<file path="config.mk">
export PLATFORM = asap7
export DESIGN_NAME = booth_mac_accum_flat
export DESIGN_NICKNAME = d
export VERILOG_FILES = /design/src/rtl/booth_mac_accum_if.sv /design/src/rtl/booth_mac_accum.sv /design/src/flat_wrapper.sv
export SDC_FILE = /design/constraint.sdc
export NUM_CORES = 1
export LEC_CHECK = 0
export BUFFER_PORTS_ARGS = -buffer_cell BUFx3_ASAP7_75t_R
export CAP_MARGIN = 40
export CORE_ASPECT_RATIO = 0.6
export CORE_UTILIZATION = 42
export CORNER = TC
export DETAILED_ROUTE_END_ITERATION = 8
export MAX_ROUTING_LAYER = M5
export PLACE_DENSITY = 0.61
export SLEW_MARGIN = 20
export SYNTH_ARGS = -nofsm -noshare
export SYNTH_HDL_FRONTEND = slang
export SYNTH_SLANG_ARGS = --single-unit
</file>
<file path="constraint.sdc">
# times in ps, capacitances in fF
create_clock -name clk -period 600 [get_ports clk]
set_clock_uncertainty 5 [all_clocks]
set_input_delay 120 -clock clk [delete_from_list [all_inputs] [get_ports clk]]
set_output_delay 120 -clock clk [all_outputs]
set_load 0.5 [all_outputs]
</file>
<file path="src/rtl/booth_mac_accum_if.sv">
// ---------------------------------------------------------------------------
// booth_mac_accum_if
// Product-stream and frame-result bundle for booth_mac_accum.
//   Input stream : in_valid, in_ready, in_prod[PROD_W], in_last
//   Output frame : out_valid, out_ready, out_sum[ACC_W], out_count[CNT_W],
//                  out_sat
// Modports:
//   slave  - the accumulator (sinks products, sources completed frames)
//   master - the environment (sources products, sinks completed frames)
// ---------------------------------------------------------------------------
interface booth_mac_accum_if #(
   parameter int PROD_W = 8,
   parameter int ACC_W  = 16,
   parameter int CNT_W  = 8
) ();

   logic              in_valid;
   logic              in_ready;
   logic [PROD_W-1:0] in_prod;
   logic              in_last;
   logic              out_valid;
   logic              out_ready;
   logic [ACC_W-1:0]  out_sum;
   logic [CNT_W-1:0]  out_count;
   logic              out_sat;

   modport slave (
      input  in_valid, in_prod, in_last, out_ready,
      output in_ready, out_valid, out_sum, out_count, out_sat
   );

   modport master (
      output in_valid, in_prod, in_last, out_ready,
      input  in_ready, out_valid, out_sum, out_count, out_sat
   );

endinterface

</file>
<file path="src/rtl/booth_mac_accum.sv">
// ---------------------------------------------------------------------------
// booth_mac_accum
// Accumulates a stream of signed Booth-multiplier products into a saturating
// accumulator. The beat flagged in_last closes the frame: its sum, term count
// and a sticky "clipped at least once" flag are loaded into a one-entry
// output register presented over a valid/ready handshake.
// Ports:
//   clk  - rising-edge clock
//   rst  - synchronous active-high reset
//   bus  - booth_mac_accum_if.slave: product stream in, frame result out
// ---------------------------------------------------------------------------
module booth_mac_accum #(
   parameter int PROD_W = 8,
   parameter int ACC_W  = 16,
   parameter int CNT_W  = 8
) (
   input logic               clk,
   input logic               rst,
   booth_mac_accum_if.slave  bus
);

   localparam logic [ACC_W-1:0] MAX_POS = {1'b0, {(ACC_W-1){1'b1}}};
   localparam logic [ACC_W-1:0] MIN_NEG = {1'b1, {(ACC_W-1){1'b0}}};
   localparam logic [CNT_W-1:0] CNT_MAX = {CNT_W{1'b1}};
   localparam logic [CNT_W-1:0] CNT_ONE = {{(CNT_W-1){1'b0}}, 1'b1};

   typedef enum logic [0:0] {
      ST_ACCUM = 1'b0,
      ST_HOLD  = 1'b1
   } state_t;

   // Clamp an ACC_W+1 bit sum into ACC_W bits. Returns {ovf, value}.
   // The extra bit cannot itself overflow, so a mismatch between the two
   // top bits is exactly the out-of-range condition.
   function automatic logic [ACC_W:0] sat_fn(input logic [ACC_W:0] s);
      logic [ACC_W:0] r;
      if (s[ACC_W] != s[ACC_W-1]) begin
         if (s[ACC_W] == 1'b0) begin
            r = {1'b1, MAX_POS};
         end else begin
            r = {1'b1, MIN_NEG};
         end
      end else begin
         r = {1'b0, s[ACC_W-1:0]};
      end
      return r;
   endfunction

   state_t            state_r;
   state_t            state_nxt_s;
   logic [ACC_W-1:0]  acc_r;
   logic [CNT_W-1:0]  count_r;
   logic              sticky_r;
   logic [ACC_W-1:0]  out_sum_r;
   logic [CNT_W-1:0]  out_count_r;
   logic              out_sat_r;

   logic              out_valid_s;
   logic              in_ready_s;
   logic              accept_s;
   logic [ACC_W:0]    sum_s;
   logic [ACC_W:0]    sat_res_s;
   logic              ovf_s;
   logic [ACC_W-1:0]  sat_sum_s;
   logic [CNT_W-1:0]  count_inc_s;

   // The output register is occupied exactly while in HOLD.
   assign out_valid_s   = (state_r == ST_HOLD);
   assign in_ready_s    = ~out_valid_s | bus.out_ready;
   assign accept_s      = bus.in_valid & in_ready_s;

   assign bus.in_ready  = in_ready_s;
   assign bus.out_valid = out_valid_s;
   assign bus.out_sum   = out_sum_r;
   assign bus.out_count = out_count_r;
   assign bus.out_sat   = out_sat_r;

   // Datapath: sign-extended add, saturation and saturating term count.
   always_comb begin
      sum_s       = {acc_r[ACC_W-1], acc_r}
                  + {{(ACC_W+1-PROD_W){bus.in_prod[PROD_W-1]}}, bus.in_prod};
      sat_res_s   = sat_fn(sum_s);
      ovf_s       = sat_res_s[ACC_W];
      sat_sum_s   = sat_res_s[ACC_W-1:0];
      count_inc_s = count_r;
      if (count_r == CNT_MAX) begin
         count_inc_s = count_r;
      end else begin
         count_inc_s = count_r + CNT_ONE;
      end
   end

   // Next-state logic for the output-register occupancy FSM.
   always_comb begin
      state_nxt_s = state_r;
      case (state_r)
         ST_ACCUM: begin
            if (accept_s && bus.in_last) begin
               state_nxt_s = ST_HOLD;
            end else begin
               state_nxt_s = ST_ACCUM;
            end
         end
         ST_HOLD: begin
            // A closing beat taken in the same cycle the held frame drains
            // refills the register immediately (no bubble).
            if (bus.out_ready) begin
               if (accept_s && bus.in_last) begin
                  state_nxt_s = ST_HOLD;
               end else begin
                  state_nxt_s = ST_ACCUM;
               end
            end else begin
               state_nxt_s = ST_HOLD;
            end
         end
         default: begin
            state_nxt_s = ST_ACCUM;
         end
      endcase
   end

   // State register.
   always_ff @(posedge clk) begin
      if (rst) begin
         state_r <= ST_ACCUM;
      end else begin
         state_r <= state_nxt_s;
      end
   end

   // Accumulator, counter, sticky flag and output frame register.
   always_ff @(posedge clk) begin
      if (rst) begin
         acc_r       <= {ACC_W{1'b0}};
         count_r     <= {CNT_W{1'b0}};
         sticky_r    <= 1'b0;
         out_sum_r   <= {ACC_W{1'b0}};
         out_count_r <= {CNT_W{1'b0}};
         out_sat_r   <= 1'b0;
      end else if (accept_s && bus.in_last) begin
         out_sum_r   <= sat_sum_s;
         out_count_r <= count_inc_s;
         out_sat_r   <= sticky_r | ovf_s;
         acc_r       <= {ACC_W{1'b0}};
         count_r     <= {CNT_W{1'b0}};
         sticky_r    <= 1'b0;
      end else if (accept_s) begin
         acc_r       <= sat_sum_s;
         count_r     <= count_inc_s;
         sticky_r    <= sticky_r | ovf_s;
      end else begin
         acc_r       <= acc_r;
         count_r     <= count_r;
         sticky_r    <= sticky_r;
      end
   end

endmodule

</file>
<file path="src/flat_wrapper.sv">
// flat-port wrapper written by rule: the top's interface ports become plain ports
module booth_mac_accum_flat 
#(
   parameter int PROD_W = 8,
   parameter int ACC_W  = 16,
   parameter int CNT_W  = 8
)
  (clk, rst, bus_in_valid, bus_in_prod, bus_in_last, bus_out_ready, bus_in_ready, bus_out_valid, bus_out_sum, bus_out_count, bus_out_sat);
  booth_mac_accum_if #(.PROD_W(PROD_W), .ACC_W(ACC_W), .CNT_W(CNT_W)) bus_i ();
  input logic clk;
  input logic rst;
  input wire logic [$bits(bus_i.in_valid)-1:0] bus_in_valid;
  input wire logic [$bits(bus_i.in_prod)-1:0] bus_in_prod;
  input wire logic [$bits(bus_i.in_last)-1:0] bus_in_last;
  input wire logic [$bits(bus_i.out_ready)-1:0] bus_out_ready;
  output wire logic [$bits(bus_i.in_ready)-1:0] bus_in_ready;
  output wire logic [$bits(bus_i.out_valid)-1:0] bus_out_valid;
  output wire logic [$bits(bus_i.out_sum)-1:0] bus_out_sum;
  output wire logic [$bits(bus_i.out_count)-1:0] bus_out_count;
  output wire logic [$bits(bus_i.out_sat)-1:0] bus_out_sat;
  assign bus_i.in_valid = bus_in_valid;
  assign bus_i.in_prod = bus_in_prod;
  assign bus_i.in_last = bus_in_last;
  assign bus_i.out_ready = bus_out_ready;
  assign bus_in_ready = bus_i.in_ready;
  assign bus_out_valid = bus_i.out_valid;
  assign bus_out_sum = bus_i.out_sum;
  assign bus_out_count = bus_i.out_count;
  assign bus_out_sat = bus_i.out_sat;
  booth_mac_accum #(.PROD_W(PROD_W), .ACC_W(ACC_W), .CNT_W(CNT_W)) u_core (.clk(clk), .rst(rst), .bus(bus_i));
endmodule
</file>
==> results of run 1 <==
## worst max-delay path, cell delays in order (launching register included)
cell and delay, ps:
DFFHQNx1_ASAP7_75t_R 84, AND4x1_ASAP7_75t_R 36, AO32x1_ASAP7_75t_R 41, NAND3x1_ASAP7_75t_R 19
AO31x2_ASAP7_75t_R 34, NAND2x1_ASAP7_75t_R 13, OA21x2_ASAP7_75t_R 24, OA21x2_ASAP7_75t_R 25
FAx1_ASAP7_75t_R 92, BUFx3_ASAP7_75t_R 38, NAND2x1_ASAP7_75t_R 53, AND2x2_ASAP7_75t_R 35
OAI21x1_ASAP7_75t_R 10, AND2x2_ASAP7_75t_R 22, AOI221x1_ASAP7_75t_R 17
## final timing paths
path	slack, ps	to	cells past startpoint
max	38	u_core.bus.out_sum[14]$_SDFFE_PP0P_	14
min	48	u_core.bus.out_sum[9]$_SDFFE_PP0P_	1
max reg2reg	38	u_core.bus.out_sum[14]$_SDFFE_PP0P_	14
min reg2reg	48	u_core.bus.out_sum[9]$_SDFFE_PP0P_	1
## through the flow
stage / area, um2 / total power, mW
finish: 54.7 / 0.307
global route: 54.7 / 0.316
CTS: 54.7 / 0.307
detailed placement: 53.5 / 0.238
global placement: 53.5 / 0.238
floorplan: 49.6 / 0.219
## flip-flops by register name, indices dropped and copies added, names as in the netlist
name	count
u_core.acc_r	16
u_core.bus.out_valid	1
u_core.sticky_r	1
u_core.bus.out_sum	16
u_core.count_r	8
u_core.bus.out_sat	1
u_core.bus.out_count	8
## power by group
| group | total [mW] | switching (mW) | internal (mW) |
|---|---|---|---|
| Combinational | 0.114 | 0.0570 | 0.0575 |
| Sequential | 0.120 | 0.00859 | 0.112 |
| Clock | 0.0724 | 0.0346 | 0.0378 |
## area by class of cell
cell class	count	share of cell area (%)
clock buffers	8	2.16
inverters	51	4.19
multi-input cells	273	55.2
flip-flops and latches	51	27.2
well taps	60	3.20
repair buffers	50	8.00
## synth_stat cells
| cell type | n | share of area, % |
|---|---|---|
| AO221x1_ASAP7_75t_R | 1 | 0.29 |
| OR3x2_ASAP7_75t_R | 1 | 0.21 |
| FAx1_ASAP7_75t_R | 2 | 0.82 |
| OR3x1_ASAP7_75t_R | 10 | 1.8 |
| DFFHQNx1_ASAP7_75t_R | 51 | 30 |
| INVx3_ASAP7_75t_R | 1 | 0.15 |
| BUFx3_ASAP7_75t_R | 1 | 0.18 |
| BUFx6f_ASAP7_75t_R | 3 | 0.88 |
| INVx2_ASAP7_75t_R | 2 | 0.24 |
| OA31x2_ASAP7_75t_R | 1 | 0.44 |
| OAI21x1_ASAP7_75t_R | 8 | 1.9 |
| OR4x1_ASAP7_75t_R | 9 | 1.9 |
| NAND2x1_ASAP7_75t_R | 32 | 5.6 |
| NOR3x1_ASAP7_75t_R | 2 | 0.65 |
| AOI221x1_ASAP7_75t_R | 8 | 3.3 |
| AO32x1_ASAP7_75t_R | 2 | 0.47 |
| AO31x2_ASAP7_75t_R | 1 | 0.47 |
| AOI22x1_ASAP7_75t_R | 1 | 0.29 |
| AOI21x1_ASAP7_75t_R | 7 | 1.6 |
| OR5x1_ASAP7_75t_R | 1 | 0.24 |
| XOR2x1_ASAP7_75t_R | 3 | 1.1 |
| OA21x2_ASAP7_75t_R | 21 | 4.3 |
| AND4x1_ASAP7_75t_R | 6 | 1.2 |
| AND3x1_ASAP7_75t_R | 18 | 3.2 |
| OA211x2_ASAP7_75t_R | 31 | 7.3 |
| NAND3x1_ASAP7_75t_R | 2 | 0.65 |
| MAJx2_ASAP7_75t_R | 8 | 2.1 |
| AO22x1_ASAP7_75t_R | 1 | 0.26 |
| NOR2x1_ASAP7_75t_R | 12 | 2.1 |
| XNOR2x2_ASAP7_75t_R | 13 | 4.2 |
| BUFx2_ASAP7_75t_R | 24 | 3.5 |
| OA222x2_ASAP7_75t_R | 1 | 0.35 |
| NOR2x2_ASAP7_75t_R | 1 | 0.29 |
| XOR2x2_ASAP7_75t_R | 7 | 2.3 |
| AO21x1_ASAP7_75t_R | 34 | 6.0 |
| OAI22x1_ASAP7_75t_R | 1 | 0.29 |
| OR2x2_ASAP7_75t_R | 8 | 1.4 |
| AOI211x1_ASAP7_75t_R | 2 | 0.71 |
| INVx1_ASAP7_75t_R | 48 | 4.2 |
| AND2x2_ASAP7_75t_R | 18 | 3.2 |
## routing by layer
metal	track usage [%]	up-vias
M7	-	-
M5	1.32	0
M4	2.34	33
M6	-	0
M3	13.4	257
M2	22.2	2158
M1	-	1435
## cell families after synthesis
logic type                 share of synthesized area (%)
AOI/OAI and AO/OA                                   28.0
xor gates and xnor gates                            7.52
adders and majority gates                           2.94
buffers and inverters                               9.20
DFF                                                 30.0
and+or+nand+nor                                     22.4
==> impl_metrics.yaml, run 1 <==
logic_synthesis:
  synth_warnings: 1
  post_synth_inst_count: 403
  synth-seq-cells: 51
  yosysSeqAreaShare_pct: 30.0
  netlist_area_um2: 49.6
  post_synth.cell_area_avg_um2: 0.123
  net_count_of_the_mapped_netlist: 418
  ys_types: 40
final_layout:
  finished_layout_cells: 493
  final_common_cell: "DFFHQNx1_ASAP7_75t_R"
  layout-drive-gt1-share_pct: 39.7
  multiInputGateArea_um2: 30.2
  layout.filler_cells: 573
  final_nets: 447
  utilization_pct: 48.2
  final_cell_mix: "DFFHQNx1_ASAP7_75t_R, BUFx3_ASAP7_75t_R, INVx1_ASAP7_75t_R"
  area_growth_syn_to_layout_pct: 10.1
  regArea_um2: 14.9
  num_antenna_cells: 0
floorplanning:
  placement_rows: 30
  die-height_um: 10.4
  floorplan.die_area_um2: 167
  design.core.area_um2: 113
  chipWidth_um: 16.0
  initial_utilization_pct: 43.8
  ioPinCount: 40
detailed_routing:
  wl_per_cell_um: 2.29
  detailroute.via_count: 3883
  route.top_layer_used: "M5"
  drcViolationCount: 0
  drtIter0Drc: 92
  totalWireLength_um: 1130
  ant_nets: 0
  routed_via_density: 7.88
  wl_m3_um: 467
  drt-pass1-iter-count: 4
  detailroute.wirelength.m4_um: 119
  detail_route.wirelength.m2_um: 518
clocking:
  post_cts_hold_buffer_count: 0
  clock_path_buffers: 2
  cts_tree: "done"
  cts-buffers-inserted: 5
  cts_root_buffer: "BUFx4_ASAP7_75t_R"
  clk_transition_reported_paths_ps: 31
  cts_post_setup_buffers_inserted: 0
  cts_resized: 0
  cts.sink_count: 51
  htreeDepth: 2
  worst_skew_pair.late_latency_ps: 61
power:
  power_density_nw_per_um2: 5620
  leakage_nw: 47.1
  irDropWorstVdd_mv: 2.01
timing:
  final.hold.worst_slack_ps: 47.8
  layout_worst_path_cycle_share_pct: 93.7
  final-max-slew-violation-count: 0
  finalWorstSetupSlack_ps: 37.5
  worst_slew_margin_rel_pct: 43.0
  fin_crit_ps: 562
  final_hold_viol_count: 0
  timing.final.setup_violations: 0
  max_slew.worst_pin.slew_ps: 182
  clock.fmax_ghz: 1.78
  rsz0062_at_grt: "false"
  setup_tns_ps: 0
hold_path:
  hold_path_class: "flip-flop to flip-flop"
  worstHoldStart: "u_core.bus.out_sum[9]$_SDFFE_PP0P_"
placed_design:
  globalplace.congestion: 0.616
  place_inst: 485
  dp.final_hpwl_um: 815
  port_buffers: 39
  placement.setup.worst_slack_ps: -3.60
grt:
  grt_first_pass_wirelength_um: 1730
  grt.overflow.total: 0
  first_global_vias: 3301
  maximum_number_of_pins_on_one_net_before_global_route_repair: 22
  grtUsageTotal_pct: 10.5
setup_path:
  criticalPathCategory: "flip-flop to flip-flop"
  critPathLaunchType: "flip-flop"
  critPathLaunch: "u_core.acc_r[10]$_SDFFE_PP0P_"
  cp.required_ps: 644
  critical_path.max_fanout: 10
  kind_of_end_point_of_the_critical_path: "flip-flop"
  worstReg2RegStart: "u_core.acc_r[10]$_SDFFE_PP0P_"
  critPathArrivalTime_ps: 606
job:
  maxCapViolCount: 0
run_status:
  outcome: "complete, no violations"
Power figures use the tool's default switching activity.
==> run 2: changes to the inputs <==
MAX_ROUTING_LAYER = default   (was M5)
==> run 2 against run 1 <==
  * Register-to-register slack worse by 2 ps
  * Hold slack better by 0.89 ps
  * Sequential power is essentially flat
  * Combinational power barely moved
  * Sequential share of layout area increased by 0.080 points
  * Clock-buffer cell count decreased by 2
  * Flip-flop and latch count stayed put
  * Global-route usage shrank 2.4 points
  * Clock power is 7.6% lower
  * Wire length shrank 0.71%
  * Largest cell class unchanged
==> impl_metrics.yaml, run 2 (synthesis gave the netlist of run 1 again) <==
grt:
  grt.overflow.total: 0
  grtUsageTotal_pct: 8.05
  first_global_vias: 3332
  maximum_number_of_pins_on_one_net_before_global_route_repair: 22
  grt_first_pass_wirelength_um: 1730
clocking:
  worst_skew_pair.late_latency_ps: 60
  cts_tree: "done"
  post_cts_hold_buffer_count: 0
  clock_path_buffers: 2
  cts_root_buffer: "BUFx4_ASAP7_75t_R"
  cts_resized: 0
  htreeDepth: 2
  cts_post_setup_buffers_inserted: 0
  cts-buffers-inserted: 5
  cts.sink_count: 51
  clk_transition_reported_paths_ps: 30
placed_design:
  dp.final_hpwl_um: 825
  port_buffers: 39
  globalplace.congestion: 0.545
  dpl_cell_area_um2: 53.5
timing:
  max_slew.worst_pin.slew_ps: 182
  setup_tns_ps: 0
  clock.fmax_ghz: 1.77
  final_hold_viol_count: 0
  fin_crit_ps: 565
  rsz0062_at_grt: "false"
  layout_worst_path_cycle_share_pct: 94.1
  worst_slew_margin_rel_pct: 43.2
  final-max-slew-violation-count: 0
  timing.final.setup_violations: 0
final_layout:
  area_growth_syn_to_layout_pct: 9.81
  final_cell_mix: "DFFHQNx1_ASAP7_75t_R, BUFx3_ASAP7_75t_R, INVx1_ASAP7_75t_R"
  final_common_cell: "DFFHQNx1_ASAP7_75t_R"
  num_antenna_cells: 0
  final_nets: 447
  stdcell_area_um2: 54.5
  layout-drive-gt1-share_pct: 39.6
detailed_routing:
  drcViolationCount: 0
  drtIter0Drc: 80
  routed_via_density: 7.72
  totalWireLength_um: 1120
  ant_nets: 0
  wl_per_cell_um: 2.28
  detailroute.via_count: 3800
  drt-pass1-iter-count: 4
setup_path:
  criticalPathCategory: "flip-flop to flip-flop"
  critPathArrivalTime_ps: 607
  kind_of_end_point_of_the_critical_path: "flip-flop"
  crit_family: "simple AND/OR/NAND/NOR gates"
  critical_path.max_fanout: 10
  cp.required_ps: 643
  critPathLaunchType: "flip-flop"
  critical-path-max-stage-delay_ps: 93
  timing.critical_path.slowest_stage_cell: "FAx1_ASAP7_75t_R"
  crit_path_cell_trace: "AND4x1 -> AO32x1 -> NAND3x1 -> AO31x2 -> NAND2x1 -> OA21x2 -> OA21x2 -> FAx1 -> BUFx3 -> NAND2x1 -> AND2x2 -> OAI21x1 -> AND2x2 -> AOI221x1"
  cp_num_buf_inv: 1
floorplanning:
  die-height_um: 10.4
  chipWidth_um: 16.0
  ioPinCount: 40
  initial_utilization_pct: 43.8
  placement_rows: 30
  floorplan.die_area_um2: 167
  design.core.area_um2: 113
power:
  overall_power_consumption_mw: 0.302
  power_density_nw_per_um2: 5540
  irDropWorstVdd_mv: 1.62
  leakage_nw: 46.9
run_status:
  outcome: "complete, no violations"
job:
  maxCapViolCount: 0
hold_path:
  hold_path_class: "flip-flop to flip-flop"
run 2: layout make-up:
cell class,count,area [um2]
clock buffers,6,0.948
inverters,51,2.29
well taps,60,1.75
flip-flops and latches,51,14.9
clock inverters,1,0.0729
multi-input cells,273,30.2
fillers,570,58.8
repair buffers,50,4.37
run 2: power breakdown:
part	total [mW]	switching (mW)	internal [mW]	leakage (nW)
combinational	0.114	0.0568	0.0575	34.1
sequential	0.120	0.00859	0.112	11.4
clock	0.0669	0.0344	0.0325	1.39
run 2: final timing paths:
path | from | endpoint | slack, ps | cells past startpoint
setup / recovery | u_core.acc_r[10]$_SDFFE_PP0P_ | u_core.acc_r[14]$_SDFFE_PP0P_ | 35 | 14
hold / removal | u_core.bus.out_sum[9]$_SDFFE_PP0P_ | u_core.bus.out_sum[9]$_SDFFE_PP0P_ | 49 | 1
setup reg to reg | u_core.acc_r[10]$_SDFFE_PP0P_ | u_core.acc_r[14]$_SDFFE_PP0P_ | 35 | 14
hold reg to reg | u_core.bus.out_sum[9]$_SDFFE_PP0P_ | u_core.bus.out_sum[9]$_SDFFE_PP0P_ | 49 | 1
run 2: metrics by stage:
stage | hold slack [ps] | setup slack, ps | utilization, % | cells
floorplan | 45.5 | 39.4 | - | 403
global placement | 49.2 | 8.77 | 47.2 | 485
detailed placement | 49.7 | -4.92 | 47.2 | 485
CTS | 49.2 | 41.0 | 48.1 | 492
global route | 51.0 | 16.5 | 48.1 | 492
finish | 48.7 | 35.4 | 48.1 | 492
run 2: routing by layer:
metal,share of wire (%),track usage (%),routed length (um),up-vias
M1,-,-,-,1434
M2,45,21.5,505,2073
M3,42,13.7,467,256
M4,12,2.76,130,37
M5,1.6,1.24,18,0
M6,0,0,0,0
M7,0,0,0,-
==> run 3: changes to the inputs <==
ABC_AREA = 1   (was default)
==> run 3 against run 2 <==
  * Die area is 5.6% lower
  * Register-to-register slack gained 83 ps
  * Critical path type is now input pin to flip-flop
  * Global-route usage down 0.52 points
  * Wire length fell by 17%
  * First-iteration DRC count is 35% lower
  * Non-clock buffer count shrank 5
  * Fmax increased by 17%
  * Sequential power about the same
  * Critical path depth rose by 3
==> impl_metrics.yaml, run 3 <==
clocking:
  clk_transition_reported_paths_ps: 31
  htreeDepth: 2
  cts.sink_count: 51
  worst_skew_pair.late_latency_ps: 61
  post_cts_hold_buffer_count: 0
  cts_root_buffer: "BUFx4_ASAP7_75t_R"
  cts_resized: 0
  cts-buffers-inserted: 5
  clock_path_buffers: 2
  cts_tree: "done"
  cts_post_setup_buffers_inserted: 0
hold_path:
  hold_path_class: "flip-flop to flip-flop"
  worst_hold_path.num_cells: 1
timing:
  final_hold_viol_count: 0
  rsz0062_at_grt: "false"
  timing.final.setup_violations: 0
  setup_tns_ps: 0
  worst_slew_margin_rel_pct: 44.1
  final-max-slew-violation-count: 0
  max_slew.worst_pin.slew_ps: 179
  layout_worst_path_cycle_share_pct: 80.4
  clock.fmax_ghz: 2.07
  fin_crit_ps: 483
floorplanning:
  design.core.area_um2: 106
  die-height_um: 10.1
  chipWidth_um: 15.6
  placement_rows: 29
  initial_utilization_pct: 43.8
  ioPinCount: 40
  floorplan.die_area_um2: 158
run_status:
  outcome: "complete, no violations"
final_layout:
  multiInputGateArea_um2: 26.9
  final_common_cell: "INVx1_ASAP7_75t_R"
  finished_layout_cells: 481
  layout-drive-gt1-share_pct: 27.0
  regArea_um2: 14.9
  utilization_pct: 49.0
  layout.filler_cells: 537
  area_growth_syn_to_layout_pct: 11.8
  final_cell_mix: "INVx1_ASAP7_75t_R, AOI21x1_ASAP7_75t_R, DFFHQNx1_ASAP7_75t_R"
  final_nets: 437
  num_antenna_cells: 0
logic_synthesis:
  yosysMostFrequentCell: "INVx1_ASAP7_75t_R"
  yosysSeqAreaShare_pct: 32.1
  post_synth.cell_area_avg_um2: 0.120
  synth_warnings: 1
  synth_top_area_share_pct: 32.1
  netlist_top_cells_count: "INVx1_ASAP7_75t_R, AOI21x1_ASAP7_75t_R, DFFHQNx1_ASAP7_75t_R, AO21x1_ASAP7_75t_R"
  synthArstFlopShare_pct: 0
  netlist_area_um2: 46.3
  net_count_of_the_mapped_netlist: 401
  post_synth_inst_count: 386
  yosys-top-cells-area: "DFFHQNx1_ASAP7_75t_R, AOI21x1_ASAP7_75t_R, AO21x1_ASAP7_75t_R, INVx1_ASAP7_75t_R, OAI21x1_ASAP7_75t_R"
  netlist.top_cell.by_area: "DFFHQNx1_ASAP7_75t_R"
  synth_top_flop_cell: "DFFHQNx1_ASAP7_75t_R"
  ys_types: 29
  synth-seq-cells: 51
placed_design:
  globalplace.congestion: 0.540
  dp.final_hpwl_um: 704
  place_inst: 473
  port_buffers: 39
setup_path:
  critPathLaunchType: "input pin"
  critical_path.max_fanout: 14
  critPathArrivalTime_ps: 523
  criticalPathCategory: "input pin to flip-flop"
  kind_of_end_point_of_the_critical_path: "flip-flop"
  crit_path_cell_trace: "BUFx3 -> INVx1 -> NOR2x1 -> NOR2x1 -> NAND2x1 -> OAI21x1 -> NAND2x1 -> OAI21x1 -> INVx1 -> OR3x1 -> NAND2x1 -> FAx1 -> AND2x2 -> BUFx3 -> AOI21x1 -> AOI21x1 -> AOI21x1"
  critical-path-max-stage-delay_ps: 71
  reg2reg_depth: 17
  timing.critical_path.slowest_stage_cell: "FAx1_ASAP7_75t_R"
  cp.required_ps: 640
detailed_routing:
  wl_per_cell_um: 1.94
  detailroute.via_count: 3277
  drtIter0Drc: 52
  routed_via_density: 6.81
  ant_nets: 0
  drt-pass1-iter-count: 2
  drcViolationCount: 0
  totalWireLength_um: 935
power:
  overall_power_consumption_mw: 0.303
  leakage_nw: 42.9
  power_density_nw_per_um2: 5850
  irDropWorstVdd_mv: 1.59
grt:
  grt_first_pass_wirelength_um: 1500
  maximum_number_of_pins_on_one_net_before_global_route_repair: 27
  first_global_vias: 2958
  grtUsageTotal_pct: 7.53
  grt.overflow.total: 0
job:
  maxCapViolCount: 0
[run 3: worst max-delay path, delay by kind of cell]
family                   cells  cell delay (ps)
AO/OA/AOI/OAI                5               86
adder cells (fa/ha/maj)      1               71
buffers and inverters        4               72
AND/OR/NAND/NOR              7              169
[run 3: logic make-up (layout without fill, tap and decap cells)]
| family | Yosys count | after routing | synth area share [%] |
|---|---|---|---|
| AO/OA/AOI/OAI | 160 | 160 | 37.0 |
| buffers and inverters | 88 | 125 | 9.76 |
| AND/OR/NAND/NOR | 64 | 64 | 12.9 |
| adder cells (fa/ha/maj) | 2 | 2 | 0.881 |
| flip-flops | 51 | 51 | 32.1 |
| XOR/XNOR | 21 | 21 | 7.33 |
[run 3: final timing paths]
check	start	to	slack [ps]
setup / recovery	bus_in_prod[3]	u_core.acc_r[11]$_SDFFE_PP0P_	117
setup reg to reg	u_core.acc_r[4]$_SDFFE_PP0P_	u_core.acc_r[11]$_SDFFE_PP0P_	119
hold / removal	u_core.bus.out_count[1]$_SDFFE_PP0P_	u_core.bus.out_count[1]$_SDFFE_PP0P_	48
hold reg to reg	u_core.bus.out_count[1]$_SDFFE_PP0P_	u_core.bus.out_count[1]$_SDFFE_PP0P_	48
[run 3: metal layers]
| layer | GRT usage (%) | wire length, um | vias to the layer above | share of wire (%) |
|---|---|---|---|---|
| M7 | 0 | 0 | - | 0 |
| M3 | 11.1 | 339 | 143 | 36 |
| M2 | 21.6 | 495 | 1798 | 53 |
| M1 | - | - | 1317 | - |
| M6 | 0 | 0 | 0 | 0 |
| M4 | 2.66 | 83 | 19 | 8.9 |
| M5 | 1.44 | 16 | 0 | 1.7 |
[run 3: layout make-up]
| class | count | area share [%] |
|---|---|---|
| Multi-Input combinational cell | 247 | 52.0 |
| Sequential cell | 51 | 28.7 |
| Timing Repair Buffer | 45 | 7.60 |
| Inverter | 72 | 6.20 |
| Tap cell | 58 | 3.27 |
| Clock buffer | 7 | 1.97 |
| Clock inverter | 1 | 0.225 |
[run 3: where the power goes]
group          total [mW]  internal [mW]  switching [mW]
Clock              0.0703         0.0346          0.0357
Combinational       0.113         0.0493          0.0633
Sequential          0.120          0.112         0.00768
Total               0.303          0.196           0.107
[run 3: through the flow]
step	cell area, um2	hold slack [ps]	worst slack (ps)
after global routing	51.8	48.1	97.4
after floorplan	46.3	46.4	40.5
after CTS	51.8	47.5	120
after detailed placement	50.6	47.6	53.5
final	51.8	47.5	117
after global placement	50.6	48.0	60.4
